--- config.mk ---
export PLATFORM = ihp-sg13g2
export DESIGN_NAME = lcd1602_reader_flat
export DESIGN_NICKNAME = d
export VERILOG_FILES = /design/src/rtl/lcd1602_pkg.sv /design/src/rtl/lcd1602_reader_if.sv /design/src/rtl/lcd_phase_timer.sv /design/src/rtl/lcd1602_reader.sv /design/src/flat_wrapper.sv
export SDC_FILE = /design/constraint.sdc
export NUM_CORES = 1
export LEC_CHECK = 0
export ABC_CLOCK_PERIOD_IN_PS = 1800
export BUFFER_PORTS_ARGS = -buffer_cell sg13g2_buf_4
export CAP_MARGIN = 25
export CORE_MARGIN = 22
export CORE_UTILIZATION = 35
export CTS_CLUSTER_SIZE = 8
export DETAILED_ROUTE_END_ITERATION = 10
export PLACE_DENSITY_LB_ADDON = 0.2
export REMOVE_ABC_BUFFERS = 1
export SLEW_MARGIN = 25
export SYNTH_ARGS = -nofsm -noshare
export SYNTH_HDL_FRONTEND = slang
export SYNTH_SLANG_ARGS = --single-unit
--- constraint.sdc ---
create_clock -name clk -period 1.8 [get_ports clk]
set_input_delay 0.18 -clock clk [delete_from_list [all_inputs] [get_ports clk]]
set_output_delay 0.18 -clock clk [all_outputs]
set_load 0.01 [all_outputs]
--- src/rtl/lcd1602_pkg.sv ---
// Shared definitions for the LCD1602 read path: FSM states, default bus timing, bit/RS encodings.
package lcd1602_pkg;

  typedef enum logic [2:0] {
    ST_IDLE,
    ST_ARB,
    ST_SETUP,
    ST_EHIGH,
    ST_ELOW,
    ST_EVAL,
    ST_DONE
  } rd_state_e;

  localparam int DEF_T_AS     = 3;
  localparam int DEF_T_EH     = 13;
  localparam int DEF_T_EL     = 13;
  localparam int DEF_POLL_MAX = 65535;

  localparam int BF_BIT = 7;

  localparam logic RS_CMD  = 1'b0;
  localparam logic RS_DATA = 1'b1;

  // Phase timer width: enough for the longest phase, never below 5 bits.
  function automatic int timer_width(input int a, input int b, input int c);
    int m;
    int w;
    m = a;
    if (b > m) m = b;
    if (c > m) m = c;
    w = $clog2(m);
    return (w < 5) ? 5 : w;
  endfunction

endpackage

--- src/rtl/lcd1602_reader_if.sv ---
// Host, arbiter and LCD pin signals of the reader; slave = reader side, master = environment side.
interface lcd1602_reader_if;
  logic       rd_req;
  logic       rd_rs;
  logic       poll_bf;
  logic       rd_busy;
  logic       rd_valid;
  logic [7:0] rd_data;
  logic       rd_timeout;
  logic       bus_req;
  logic       bus_gnt;
  logic       lcd_rs;
  logic       lcd_rw;
  logic       lcd_en;
  logic [7:0] lcd_db_i;

  modport slave (
    input  rd_req, rd_rs, poll_bf, bus_gnt, lcd_db_i,
    output rd_busy, rd_valid, rd_data, rd_timeout, bus_req, lcd_rs, lcd_rw, lcd_en
  );

  modport master (
    output rd_req, rd_rs, poll_bf, bus_gnt, lcd_db_i,
    input  rd_busy, rd_valid, rd_data, rd_timeout, bus_req, lcd_rs, lcd_rw, lcd_en
  );
endinterface

--- src/rtl/lcd_phase_timer.sv ---
// Loadable down-counter; done_o is high on the last cycle of the loaded phase.
// Load N-1 to get an N-cycle phase; loading while done starts the next phase back to back.
module lcd_phase_timer #(
  parameter int W = 5
) (
  input  logic         clk,
  input  logic         rst,
  input  logic         load_i,
  input  logic [W-1:0] load_val_i,
  output logic         done_o
);

  logic [W-1:0] cnt_q;

  always_ff @(posedge clk) begin
    if (rst) begin
      cnt_q <= '0;
    end else if (load_i) begin
      cnt_q <= load_val_i;
    end else if (cnt_q != '0) begin
      cnt_q <= cnt_q - W'(1);
    end
  end

  assign done_o = (cnt_q == '0);

endmodule

--- src/rtl/lcd1602_reader.sv ---
// LCD1602 read engine: arbitrates for the pins, runs RW=1 E cycles, optionally polls BF.
// Single read completes 3+T_AS+T_EH+T_EL cycles after the request; waits in ARB while no grant.
module lcd1602_reader
  import lcd1602_pkg::*;
#(
  parameter int T_AS     = DEF_T_AS,
  parameter int T_EH     = DEF_T_EH,
  parameter int T_EL     = DEF_T_EL,
  parameter int POLL_MAX = DEF_POLL_MAX
) (
  input logic              clk,
  input logic              rst,
  lcd1602_reader_if.slave  bus
);

  localparam int              TW       = timer_width(T_AS, T_EH, T_EL);
  localparam logic [TW-1:0]   LD_AS    = TW'(T_AS - 1);
  localparam logic [TW-1:0]   LD_EH    = TW'(T_EH - 1);
  localparam logic [TW-1:0]   LD_EL    = TW'(T_EL - 1);
  localparam logic [15:0]     POLL_CAP = 16'(POLL_MAX);

  rd_state_e   state_q;
  logic        rs_q;
  logic        poll_q;
  logic [15:0] cnt_q;
  logic [15:0] cnt_d;
  logic [7:0]  data_q;
  logic        timeout_q;
  logic        busy_q;
  logic        valid_q;
  logic        req_q;
  logic        lcd_rs_q;
  logic        lcd_rw_q;
  logic        lcd_en_q;

  logic          timed;
  logic          tmr_load;
  logic          tmr_done;
  logic [TW-1:0] tmr_val;

  // Outside the timed phases the timer is kept primed with the SETUP length.
  assign timed    = state_q inside {ST_SETUP, ST_EHIGH, ST_ELOW};
  assign tmr_load = !timed || tmr_done;

  always_comb begin
    tmr_val = LD_AS;
    case (state_q)
      ST_SETUP: tmr_val = LD_EH;
      ST_EHIGH: tmr_val = LD_EL;
      default:  tmr_val = LD_AS;
    endcase
  end

  lcd_phase_timer #(.W(TW)) u_timer (
    .clk        (clk),
    .rst        (rst),
    .load_i     (tmr_load),
    .load_val_i (tmr_val),
    .done_o     (tmr_done)
  );

  assign cnt_d = (cnt_q == 16'hFFFF) ? cnt_q : cnt_q + 16'd1;

  always_ff @(posedge clk) begin
    if (rst) begin
      state_q   <= ST_IDLE;
      rs_q      <= RS_CMD;
      poll_q    <= 1'b0;
      cnt_q     <= '0;
      data_q    <= '0;
      timeout_q <= 1'b0;
      busy_q    <= 1'b0;
      valid_q   <= 1'b0;
      req_q     <= 1'b0;
      lcd_rs_q  <= RS_CMD;
      lcd_rw_q  <= 1'b0;
      lcd_en_q  <= 1'b0;
    end else begin
      valid_q <= 1'b0;
      case (state_q)
        ST_IDLE: begin
          if (bus.rd_req) begin
            rs_q      <= bus.rd_rs;
            poll_q    <= bus.poll_bf && (bus.rd_rs != RS_DATA);
            timeout_q <= 1'b0;
            cnt_q     <= '0;
            busy_q    <= 1'b1;
            req_q     <= 1'b1;
            state_q   <= ST_ARB;
          end
        end
        ST_ARB: begin
          if (bus.bus_gnt) begin
            lcd_rw_q <= 1'b1;
            lcd_rs_q <= rs_q;
            state_q  <= ST_SETUP;
          end
        end
        ST_SETUP: begin
          if (tmr_done) begin
            lcd_en_q <= 1'b1;
            state_q  <= ST_EHIGH;
          end
        end
        ST_EHIGH: begin
          if (tmr_done) begin
            lcd_en_q <= 1'b0;
            data_q   <= bus.lcd_db_i;
            state_q  <= ST_ELOW;
          end
        end
        ST_ELOW: begin
          if (tmr_done) state_q <= ST_EVAL;
        end
        ST_EVAL: begin
          cnt_q <= cnt_d;
          if (poll_q && data_q[BF_BIT] && (cnt_d < POLL_CAP)) begin
            state_q <= ST_SETUP;
          end else begin
            timeout_q <= poll_q && data_q[BF_BIT];
            valid_q   <= 1'b1;
            req_q     <= 1'b0;
            lcd_rw_q  <= 1'b0;
            lcd_rs_q  <= RS_CMD;
            state_q   <= ST_DONE;
          end
        end
        ST_DONE: begin
          busy_q  <= 1'b0;
          state_q <= ST_IDLE;
        end
        default: state_q <= ST_IDLE;
      endcase
    end
  end

  assign bus.rd_busy    = busy_q;
  assign bus.rd_valid   = valid_q;
  assign bus.rd_data    = data_q;
  assign bus.rd_timeout = timeout_q;
  assign bus.bus_req    = req_q;
  assign bus.lcd_rs     = lcd_rs_q;
  assign bus.lcd_rw     = lcd_rw_q;
  assign bus.lcd_en     = lcd_en_q;

endmodule
--- src/flat_wrapper.sv ---
// flat-port wrapper written by rule: the top's interface ports become plain ports
module lcd1602_reader_flat import lcd1602_pkg::*;
#(
  parameter int T_AS     = DEF_T_AS,
  parameter int T_EH     = DEF_T_EH,
  parameter int T_EL     = DEF_T_EL,
  parameter int POLL_MAX = DEF_POLL_MAX
)
  (clk, rst, bus_rd_req, bus_rd_rs, bus_poll_bf, bus_bus_gnt, bus_lcd_db_i, bus_rd_busy, bus_rd_valid, bus_rd_data, bus_rd_timeout, bus_bus_req, bus_lcd_rs, bus_lcd_rw, bus_lcd_en);
  lcd1602_reader_if bus_i ();
  input logic clk;
  input logic rst;
  input wire logic [$bits(bus_i.rd_req)-1:0] bus_rd_req;
  input wire logic [$bits(bus_i.rd_rs)-1:0] bus_rd_rs;
  input wire logic [$bits(bus_i.poll_bf)-1:0] bus_poll_bf;
  input wire logic [$bits(bus_i.bus_gnt)-1:0] bus_bus_gnt;
  input wire logic [$bits(bus_i.lcd_db_i)-1:0] bus_lcd_db_i;
  output wire logic [$bits(bus_i.rd_busy)-1:0] bus_rd_busy;
  output wire logic [$bits(bus_i.rd_valid)-1:0] bus_rd_valid;
  output wire logic [$bits(bus_i.rd_data)-1:0] bus_rd_data;
  output wire logic [$bits(bus_i.rd_timeout)-1:0] bus_rd_timeout;
  output wire logic [$bits(bus_i.bus_req)-1:0] bus_bus_req;
  output wire logic [$bits(bus_i.lcd_rs)-1:0] bus_lcd_rs;
  output wire logic [$bits(bus_i.lcd_rw)-1:0] bus_lcd_rw;
  output wire logic [$bits(bus_i.lcd_en)-1:0] bus_lcd_en;
  assign bus_i.rd_req = bus_rd_req;
  assign bus_i.rd_rs = bus_rd_rs;
  assign bus_i.poll_bf = bus_poll_bf;
  assign bus_i.bus_gnt = bus_bus_gnt;
  assign bus_i.lcd_db_i = bus_lcd_db_i;
  assign bus_rd_busy = bus_i.rd_busy;
  assign bus_rd_valid = bus_i.rd_valid;
  assign bus_rd_data = bus_i.rd_data;
  assign bus_rd_timeout = bus_i.rd_timeout;
  assign bus_bus_req = bus_i.bus_req;
  assign bus_lcd_rs = bus_i.lcd_rs;
  assign bus_lcd_rw = bus_i.lcd_rw;
  assign bus_lcd_en = bus_i.lcd_en;
  lcd1602_reader #(.T_AS(T_AS), .T_EH(T_EH), .T_EL(T_EL), .POLL_MAX(POLL_MAX)) u_core (.clk(clk), .rst(rst), .bus(bus_i));
endmodule
==> results.toml, run 1 <==
[cts]
post-cts-setup-buffer-count = 0
insertion_delay_ns = 0.23
cts_tree = "done"
h-tree-depth = 3
numCtsBuffers = 9
cts.sinks = 41
cts_root_buffer = "buf_4"
clk_pin_slew_ns = 0.05
ctsResizeCount = 0
cts-hold-fix-buffers = 0
cts_buffer_depth = 2

[die]
std_cell_rows = 28
dieArea_mm2 = 0.02301
core_mm2 = 0.01138
die_h_um = 151.7
well_tap_count = 0
initial_core_util_pct = 35.67
die_w_um = 151.7
io_pins = 29

[sta]
maxSlewHeadroom_pct = 83.68
fmax_mhz = 692.9
tightest_slew_ns = 0.4093
fin_skew_ns = 0.005717
drv_fanout = 0
post-route-period-util_pct = 80.18
slew_viol_final = 0
finalHoldViolCount = 0
rsz0062_at_grt = "no"
final.min_clock_period_ns = 1.443
final.setup.tns_ns = 0
finalSetupViolations = 0

[run]
drv.max_cap_violation_count = 0

[synthesis]
ys_warn_count = 1
yosys-top-cells-area = "dfrbpq_1, a21oi_1, o21ai_1"
yosysSeqAreaShare_pct = 49.49
yosysUniqueCellTypes = 29
synth_most_common_cell = "dfrbpq_1"
netlist.top_cell.by_area = "dfrbpq_1"
syn_area_per_cell_um2 = 15.43
synth_top_area_share_pct = 49.49
synth_cells = 263
ys.flop_type = "dfrbpq_1"
ys_ff_latch = 41
netlist_area_mm2 = 0.004059
yosys-top-cells-count = "dfrbpq_1, a21oi_1, o21ai_1"

[cells_and_area]
fill_cells = 716
antenna_cells = 0
final_layout_size_suffix_gt1_share_pct = 11.97
area_delta_synth_final_pct = 21.46
nNetsFinal = 360

[drt]
dr.pass1.iters = 4
top_layer_used = "Metal4"
wl_metal3_um = 3352
routed_wl_um = 7476
num_vias = 2001
wl_per_cell_um = 21.30
drc = 0
wl_metal2_um = 4017
drt_iter0_markers = 125
viasPerCell = 5.701
wl_metal4_um = 107
ant_nets = 0

[power_and_ir_drop]
ir_drop_mv = 4.723
fin_total_pwr_mw = 1.826
p_leak_nw = 420.2
p_comb_share_pct = 7.4
power.share.switching_pct = 17.18
seq_power_share_pct = 69.5
p_sw_mw = 0.3137
power_density_mw_per_mm2 = 370.4
clkPwrFrac_pct = 23.1
internal-power_mw = 1.512

[worst_setup_path]
startpoint_type = "flop"
crit_required_ns = 1.90
worstPathCellList = "and4_1, nand4_1, nor2_2, o21ai_1, a21oi_1"
crit_path_top_delay_cell = "nand4_1"
path_class = "flop to flop"
cp_max_fo = 8
cp.arrival_ns = 1.55
slowest_delay_ns = 0.33
critPathCaptureType = "flop"

[placement]
hpwl_um = 5609
portBuffers = 28
gp_congestion = 0.4972

[global_route]
grt_max_degree = 9
grt_pass1_wl_um = 12240
grt_pass1_vias = 2064
grt_usage_pct = 4.655
grt-ovfl-total = 0
antenna_found_initial = 0

[worst_hold_path]
hp-class = "input port to flop"

[run_status]
status = "complete, no violations"
-- area by class of cell --
cell class,count,area (um2),area share (%)
sequential,41,2009,40.74
multi-input combinational,201,1891,38.35
timing repair buffer,43,515.3,10.45
tie,41,297.6,6.036
clock buffer,9,130.6,2.650
inverter,9,48.99,0.9937
clock inverter,7,38.10,0.7729
-- metal layers --
layer / up-vias / global-route usage, %
Metal5: - / 0
Metal4: 0 / 0
Metal3: 31 / 7.517
Metal2: 880 / 11.58
Metal1: 1090 / -
-- through the flow --
step	setup slack, ns	utilization (%)	instance area (um2)	std cells	hold slack (ns)
6_report	0.3568	43.32	4930	351	0.09716
3_3_place_gp	0.4224	41.84	4761	335	0.2866
3_5_place_dp	0.3834	41.84	4761	335	0.2922
5_1_grt	0.2523	43.32	4930	351	0.07978
2_1_floorplan	0.5506	-	4246	292	0.2327
4_1_cts	0.3600	43.32	4930	351	0.09066
-- cell families (layout without fill, tap and decap cells) --
| logic type | after synthesis | after routing | synth area share [%] |
|---|---|---|---|
| other | 1 | 41 | 0.1788 |
| XOR/XNOR | 2 | 2 | 0.7153 |
| flip-flops | 41 | 41 | 49.49 |
| AO/OA/AOI/OAI | 73 | 73 | 16.76 |
| multiplexers | 3 | 3 | 1.341 |
| AND/OR/NAND/NOR | 123 | 123 | 27.76 |
| buffers and inverters | 20 | 68 | 3.755 |
-- power by group through the flow --
stage	logic, mW	registers [mW]	clock network (mW)
after global routing	0.152	1.27	0.475
after CTS	0.136	1.27	0.438
final	0.135	1.27	0.421
after floorplan	0.0710	1.29	0
after detailed placement	0.135	1.29	0
after global placement	0.136	1.29	0
-- worst paths after layout --
check                                startpoint  cells past startpoint                            endpoint  slack (ns)
max                u_core.cnt_q[4]$_SDFFE_PP0P_                      5        u_core.cnt_q[1]$_SDFFE_PP0P_        0.36
max reg2reg        u_core.cnt_q[4]$_SDFFE_PP0P_                      5        u_core.cnt_q[1]$_SDFFE_PP0P_        0.36
min                                         rst                      2  u_core.u_timer.cnt_q[0]$_SDFF_PP0_         0.1
min reg2reg  u_core.bus.rd_data[2]$_SDFFE_PP0P_                      2  u_core.bus.rd_data[2]$_SDFFE_PP0P_        0.30
-- registers in the layout, indices dropped and copies added, names as in the netlist --
| name | cells |
|---|---|
| u_core.bus.rd_valid | 1 |
| u_core.poll_q | 1 |
| u_core.bus.rd_busy | 1 |
| u_core.state_q | 3 |
| u_core.cnt_q | 16 |
| u_core.u_timer.cnt_q | 5 |
| u_core.bus.lcd_rw | 1 |
| u_core.bus.lcd_rs | 1 |
| u_core.bus.rd_data | 8 |
| u_core.bus.bus_req | 1 |
| u_core.bus.rd_timeout | 1 |
| u_core.rs_q | 1 |
| u_core.bus.lcd_en | 1 |
-- worst max-delay path, delay by kind of cell (launching register included) --
family	cells	cell delay, ns
and+or+nand+nor	3	0.90
DFF	1	0.23
AOI/OAI and AO/OA	2	0.19
-- layout by cell type (no fill, tap or decap), drive strengths merged --
cell / Yosys / final
buf: 11 / 52
dfrbpq: 41 / 41
tiehi: 1 / 41
a21oi: 35 / 35
o21ai: 32 / 32
nand2: 31 / 31
nor2: 22 / 22
inv: 9 / 16
nor3: 13 / 13
nor2b: 11 / 11
and4: 9 / 9
and2: 9 / 9
nand3: 9 / 9
nand4: 5 / 5
nand2b: 5 / 5
and3: 4 / 4
a22oi: 3 / 3
mux2: 3 / 3
nand3b: 2 / 2
a21o: 2 / 2
xnor2: 2 / 2
nor4: 2 / 2
or4: 1 / 1
a221oi: 1 / 1
No activity file was read; power rests on OpenSTA's default activity.
==> inputs of run 2 (changes only) <==
- ABC_AREA: unset -> 1
- ABC_CLOCK_PERIOD_IN_PS: 1800 -> 1400
- clock period: 1.8 -> 1.4 ns (I/O delays scaled with it)
==> run 2 against run 1 <==
The flow now finishes with violations (setup timing). Wire length down 3.0%. Global-route usage up 0.064 points. Clock-buffer cell count unchanged. Total power up 62%. Sequential cell count unchanged. Combinational power rose to 4.3 times the previous value. Non-clock buffer count up 42. Die area down 0.95%. Critical endpoint is now u_core.bus.rd_timeout$_SDFFE_PP0P_. Largest power group unchanged.
==> results.toml, run 2 <==
[drt]
top_layer_used = "Metal4"
wl_per_cell_um = 17.78
wl_metal3_um = 3046
routed_wl_um = 7253
drc = 0
viasPerCell = 4.912
wl_metal4_um = 145
drt_iter0_markers = 99
num_vias = 2004
ant_nets = 0
dr.pass1.iters = 4
wl_metal2_um = 4061

[power_and_ir_drop]
fin_total_pwr_mw = 2.959
ir_drop_mv = 6.481
p_leak_nw = 394.2
power_density_mw_per_mm2 = 559.2

[cells_and_area]
fill_cells = 704
final_layout_size_suffix_gt1_share_pct = 19.36
stdcell_count = 408
final_common_cell = "nand2_1"
antenna_cells = 0
area_delta_synth_final_pct = 32.13
layout_common_cells = "nand2_1, buf_1, tiehi, dfrbpq_1"
largest_register_ffs = 16
nNetsFinal = 417
top_register = "u_core.cnt_q"

[placement]
gp_congestion = 0.5130
portBuffers = 28
dp.cells = 382
post-place-ws_ns = -0.3868
hpwl_um = 5679

[sta]
maxSlewHeadroom_pct = 87.37
rsz0062_at_grt = "yes"
finalSetupViolations = 22
tightest_slew_ns = 0.3166
whs_ns = 0.06715
finalHoldViolCount = 0
fmax_mhz = 554.4
post-route-period-util_pct = 128.8
fin_skew_ns = 0.007638
fin_ws_ns = -0.4039
final.setup.tns_ns = -4.908
final.min_clock_period_ns = 1.804
slew_viol_final = 0
drv_fanout = 0

[synthesis]
yosys-top-cells-count = "nand2_1, dfrbpq_1, inv_1"
ys.flop_type = "dfrbpq_1"
syn_area_per_cell_um2 = 14.46
ys_ff_latch = 41
synth_cells = 277
synth_most_common_cell = "nand2_1"
yosysSeqAreaShare_pct = 50.16
synth_top_area_share_pct = 50.16
yosysUniqueCellTypes = 23
yosys-top-cells-area = "dfrbpq_1, nand2_1, a21oi_1"
netlist_area_mm2 = 0.004004
netlist.top_cell.by_area = "dfrbpq_1"
ys_warn_count = 1

[worst_setup_path]
path_class = "flop to flop"
crit_required_ns = 1.51
cp_num_buf_inv = 8
worstPathCellList = "inv_2, nor3_2, buf_1, buf_1, buf_1, buf_1, buf_1, buf_1, buf_1, nand3_1, xor2_1, o21ai_1, nand2_1, nor2_2, nand2_2, nand2_2, nand2_2, nand2_2, a21oi_2"
critPathTopFamily = "simple AND/OR/NAND/NOR gates"
startpoint_type = "flop"
crit_top_cell = "buf_1"
cp_max_fo = 3
slowest_delay_ns = 0.20
critPathCaptureType = "flop"
crit_path_top_delay_cell = "dfrbpq_1"
cp.arrival_ns = 1.92

[cts]
h-tree-depth = 3
clk_pin_slew_ns = 0.05
numCtsBuffers = 9
insertion_delay_ns = 0.23
cts_root_buffer = "buf_4"
cts.sinks = 41
cts_buffer_depth = 2
cts_tree = "done"

[run]
drv.max_cap_violation_count = 0

[worst_hold_path]
hp-class = "input port to flop"

[global_route]
grt_usage_pct = 4.719
grt_pass1_vias = 2034
antenna_found_initial = 0
grt-ovfl-total = 0
grt_pass1_wl_um = 11830
grt_max_degree = 9

[die]
dieArea_mm2 = 0.02279
initial_core_util_pct = 35.51
die_w_um = 151.0
core_mm2 = 0.01128
std_cell_rows = 28
die_h_um = 151.0
well_tap_count = 0
io_pins = 29

[run_status]
status = "finished with violations"
violations = "setup timing"
[run 2: changes by cell type in the layout (fill, tap and decap cells not counted), sizes merged, moves of 3 or more]
cell	previous run	this run
and2	9	0
and3	4	0
and4	9	0
buf	52	94
inv	16	40
mux2	3	0
nand2	31	68
nand3	9	4
nand4	5	2
nor2	22	25
nor2b	11	2
o21ai	32	25
xnor2	2	8
[run 2: cell families after synthesis]
family / synth area share (%)
other: 0.1812
xor gates and xnor gates: 3.625
AOI/OAI and AO/OA: 14.68
DFF: 50.16
buffers and inverters: 6.525
and+or+nand+nor: 24.83
[run 2: final timing paths]
| path | start | endpoint | slack [ns] | depth (start not counted) |
|---|---|---|---|---|
| max | u_core.cnt_q[3]$_SDFFE_PP0P_ | u_core.bus.rd_timeout$_SDFFE_PP0P_ | -0.40 | 19 |
| min reg2reg | u_core.u_timer.cnt_q[0]$_SDFF_PP0_ | u_core.u_timer.cnt_q[0]$_SDFF_PP0_ | 0.28 | 1 |
| min | bus_lcd_db_i[7] | u_core.bus.rd_data[7]$_SDFFE_PP0P_ | 0.07 | 3 |
| max reg2reg | u_core.cnt_q[3]$_SDFFE_PP0P_ | u_core.bus.rd_timeout$_SDFFE_PP0P_ | -0.40 | 19 |
[run 2: metrics by stage]
step	util [%]	area [um2]
3_5_place_dp	44.02	4964
3_3_place_gp	44.02	4964
6_report	46.91	5291
2_1_floorplan	-	4215
4_1_cts	46.53	5247
5_1_grt	46.91	5291
[run 2: power by group]
group	internal [mW]	switching [mW]	total, mW
registers	1.78	0.0636	1.84
logic	0.225	0.359	0.585
clock network	0.251	0.281	0.533
total	2.25	0.704	2.96
[run 2: worst min-delay path, cell delays in order]
cell and delay, ns:
buf_4 0.06, inv_1 0.03, a21oi_1 0.05
[run 2: metal layers]
metal / GRT usage (%) / vias up
Metal5: 0 / -
Metal3: 7.294 / 25
Metal4: 0.1043 / 0
Metal2: 12.08 / 835
Metal1: - / 1144
[run 2: timing repair]
item                       4_1_cts  5_1_grt
hold buffers                     0        0
setup buffers                   12        2
setup endpoints to repair       22       22
pin swaps                        4        3
gates resized for setup          9       13
[run 2: final cells by class]
| class | instances | area (um2) | share of cell area (%) |
|---|---|---|---|
| Sequential cell | 41 | 2012 | 38.03 |
| Multi-Input combinational cell | 192 | 1784 | 33.71 |
| Timing Repair Buffer | 85 | 843.7 | 15.95 |
| Tie cell | 41 | 297.6 | 5.624 |
| Inverter | 33 | 185.1 | 3.498 |
| Clock buffer | 9 | 130.6 | 2.469 |
| Clock inverter | 7 | 38.10 | 0.7202 |
==> inputs of run 3 (changes only) <==
- CORE_ASPECT_RATIO: unset -> 1.5
==> run 3 against run 2 <==
Register-to-register slack about the same. Utilization increased by 2.5 points. Combinational power increased by 2%. Maximum frequency increased by 0.25%. Critical endpoint is now u_core.bus.lcd_rs$_SDFFE_PP0P_. The run still ends with setup timing unresolved. Cell area increased by 4.3%. Worst setup slack improved by 0.0045 ns. Wire length increased by 12%. Global-route usage increased by 0.21 points. Clock-buffer cell count unchanged. Via count increased by 4.6%. Critical path depth decreased by 2.
==> results.toml, run 3 (synthesis gave the netlist of run 2 again) <==
[worst_setup_path]
reg2reg_slack_ns = -0.40
path_class = "flop to flop"
crit_required_ns = 1.51
worstRegToRegCells = 17
rr_startpoint = "u_core.cnt_q[3]$_SDFFE_PP0P_"
critPathCaptureType = "flop"
critPathTopFamily = "simple AND/OR/NAND/NOR gates"
startpoint_type = "flop"
startpoint = "u_core.cnt_q[3]$_SDFFE_PP0P_"
cp.arrival_ns = 1.91
worstPathCellList = "inv_1, nor3_2, nand4_1, nor3_2, nand4_1, buf_2, nor3_2, nand3_1, buf_4, o21ai_1, nand2_1, nor2_2, nand2_2, nand2_2, nand2_2, nand2_2, a21oi_2"
slowest_delay_ns = 0.19
crit_path_top_delay_cell = "dfrbpq_1"
cp_num_buf_inv = 3
regToRegEndpoint = "u_core.bus.lcd_rs$_SDFFE_PP0P_"
crit_top_cell = "nand2_2"
cp_max_fo = 8

[cells_and_area]
area_delta_synth_final_pct = 37.79
multi_input_area_mm2 = 0.001889
seq_area_mm2 = 0.002010
nNetsFinal = 422
antenna_cells = 0
final_common_cell = "buf_1"
fill_cells = 687
final_layout_size_suffix_gt1_share_pct = 27.36
top_register = "u_core.cnt_q"
largest_register_ffs = 16
layout_common_cells = "buf_1, tiehi, dfrbpq_1, buf_4, inv_1"

[die]
dieArea_mm2 = 0.02298
die_w_um = 131.3
io_pins = 29
well_tap_count = 0
core_mm2 = 0.01117
initial_core_util_pct = 35.86
die_h_um = 175
std_cell_rows = 34

[worst_hold_path]
hp-start = "rst"
hp-class = "input port to flop"
holdPathEnd = "u_core.cnt_q[12]$_SDFFE_PP0P_"
holdPathStages = 2

[drt]
dr.pass1.iters = 4
drt_iter0_markers = 109
num_vias = 2097
routed_wl_um = 8151
drc = 0
wl_metal4_um = 490
wl_metal3_um = 2881
ant_nets = 0
wl_metal2_um = 4776
viasPerCell = 5.077
wl_per_cell_um = 19.74

[global_route]
grt_pass1_wl_um = 12690
antenna_found_initial = 0
grt-ovfl-total = 0
grt_pass1_vias = 2051
grt_max_degree = 9
grt_usage_pct = 4.928

[cts]
h-tree-depth = 3
cts.sinks = 41
numCtsBuffers = 9
cts_tree = "done"
cts_buffer_depth = 2
clk_pin_slew_ns = 0.05
insertion_delay_ns = 0.23
cts_root_buffer = "buf_4"

[sta]
whs_ns = 0.06270
fmax_mhz = 555.7
final.min_clock_period_ns = 1.799
finalSetupViolations = 22
slew_viol_final = 0
tightest_slew_ns = 0.3038
post-route-period-util_pct = 128.5
fin_skew_ns = 0.003300
maxSlewHeadroom_pct = 87.88
fin_ws_ns = -0.3994
drv_fanout = 0
finalHoldViolCount = 0
rsz0062_at_grt = "yes"

[power_and_ir_drop]
power_density_mw_per_mm2 = 542.3
p_leak_nw = 374.8
internal-power_mw = 2.261
p_comb_share_pct = 20.0
power.share.switching_pct = 24.42
ir_drop_mv = 5.389
clkPwrFrac_pct = 18.2
seq_power_share_pct = 61.8
fin_total_pwr_mw = 2.992
p_sw_mw = 0.7306

[run_status]
violations = "setup timing"
status = "finished with violations"

[run]
drv.max_cap_violation_count = 0

[placement]
gp_congestion = 0.4982
portBuffers = 28
hpwl_um = 6045
run 3: stage by stage:
stage                     setup slack (ns)  instances  utilization, %  cell area, um2  setup TNS (ns)
after global placement             -0.2873        383           44.59            4979          -2.405
after CTS                          -0.3344        409           47.27            5278          -3.758
after floorplan                    -0.7379        307               -            4215          -10.47
after global routing               -0.5290        413           49.42            5518          -8.079
final                              -0.3994        413           49.42            5518          -5.475
after detailed placement           -0.3310        383           44.59            4979          -3.174
run 3: layout make-up:
cell class,instances,share of cell area (%)
Clock buffer,9,2.368
Timing Repair Buffer,90,17.49
Sequential cell,41,36.44
Multi-Input combinational cell,192,34.23
Clock inverter,7,0.6906
Tie cell,41,5.393
Inverter,33,3.387
run 3: repair_timing:
action                                  CTS  global route
endpoints found under the setup margin   22            32
hold buffers                              0             0
setup buffers                            11             7
pin swaps                                 2            15
resized for setup                        11            50
run 3: worst max path at each step:
stage,cells past startpoint,endpoint
after CTS,17,u_core.bus.lcd_rs$_SDFFE_PP0P_
after global placement,16,u_core.bus.bus_req$_SDFFE_PP0P_
after global routing,17,u_core.bus.lcd_rs$_SDFFE_PP0P_
final,17,u_core.bus.lcd_rs$_SDFFE_PP0P_
after floorplan,15,u_core.bus.bus_req$_SDFFE_PP0P_
after detailed placement,17,u_core.bus.lcd_rs$_SDFFE_PP0P_
run 3: power by group through the flow:
stage / Combinational, mW / Clock, mW / Sequential (mW)
floorplan: 0.347 / 0 / 1.87
global placement: 0.583 / 0 / 1.87
detailed placement: 0.590 / 0 / 1.87
CTS: 0.593 / 0.568 / 1.85
global route: 0.678 / 0.613 / 1.86
finish: 0.599 / 0.544 / 1.85
run 3: per-layer routing:
layer / part of all wire [%] / track usage (%)
Metal3: 35 / 6.499
Metal4: 6.0 / 0
Metal5: 0.025 / 0
Metal2: 59 / 14.20
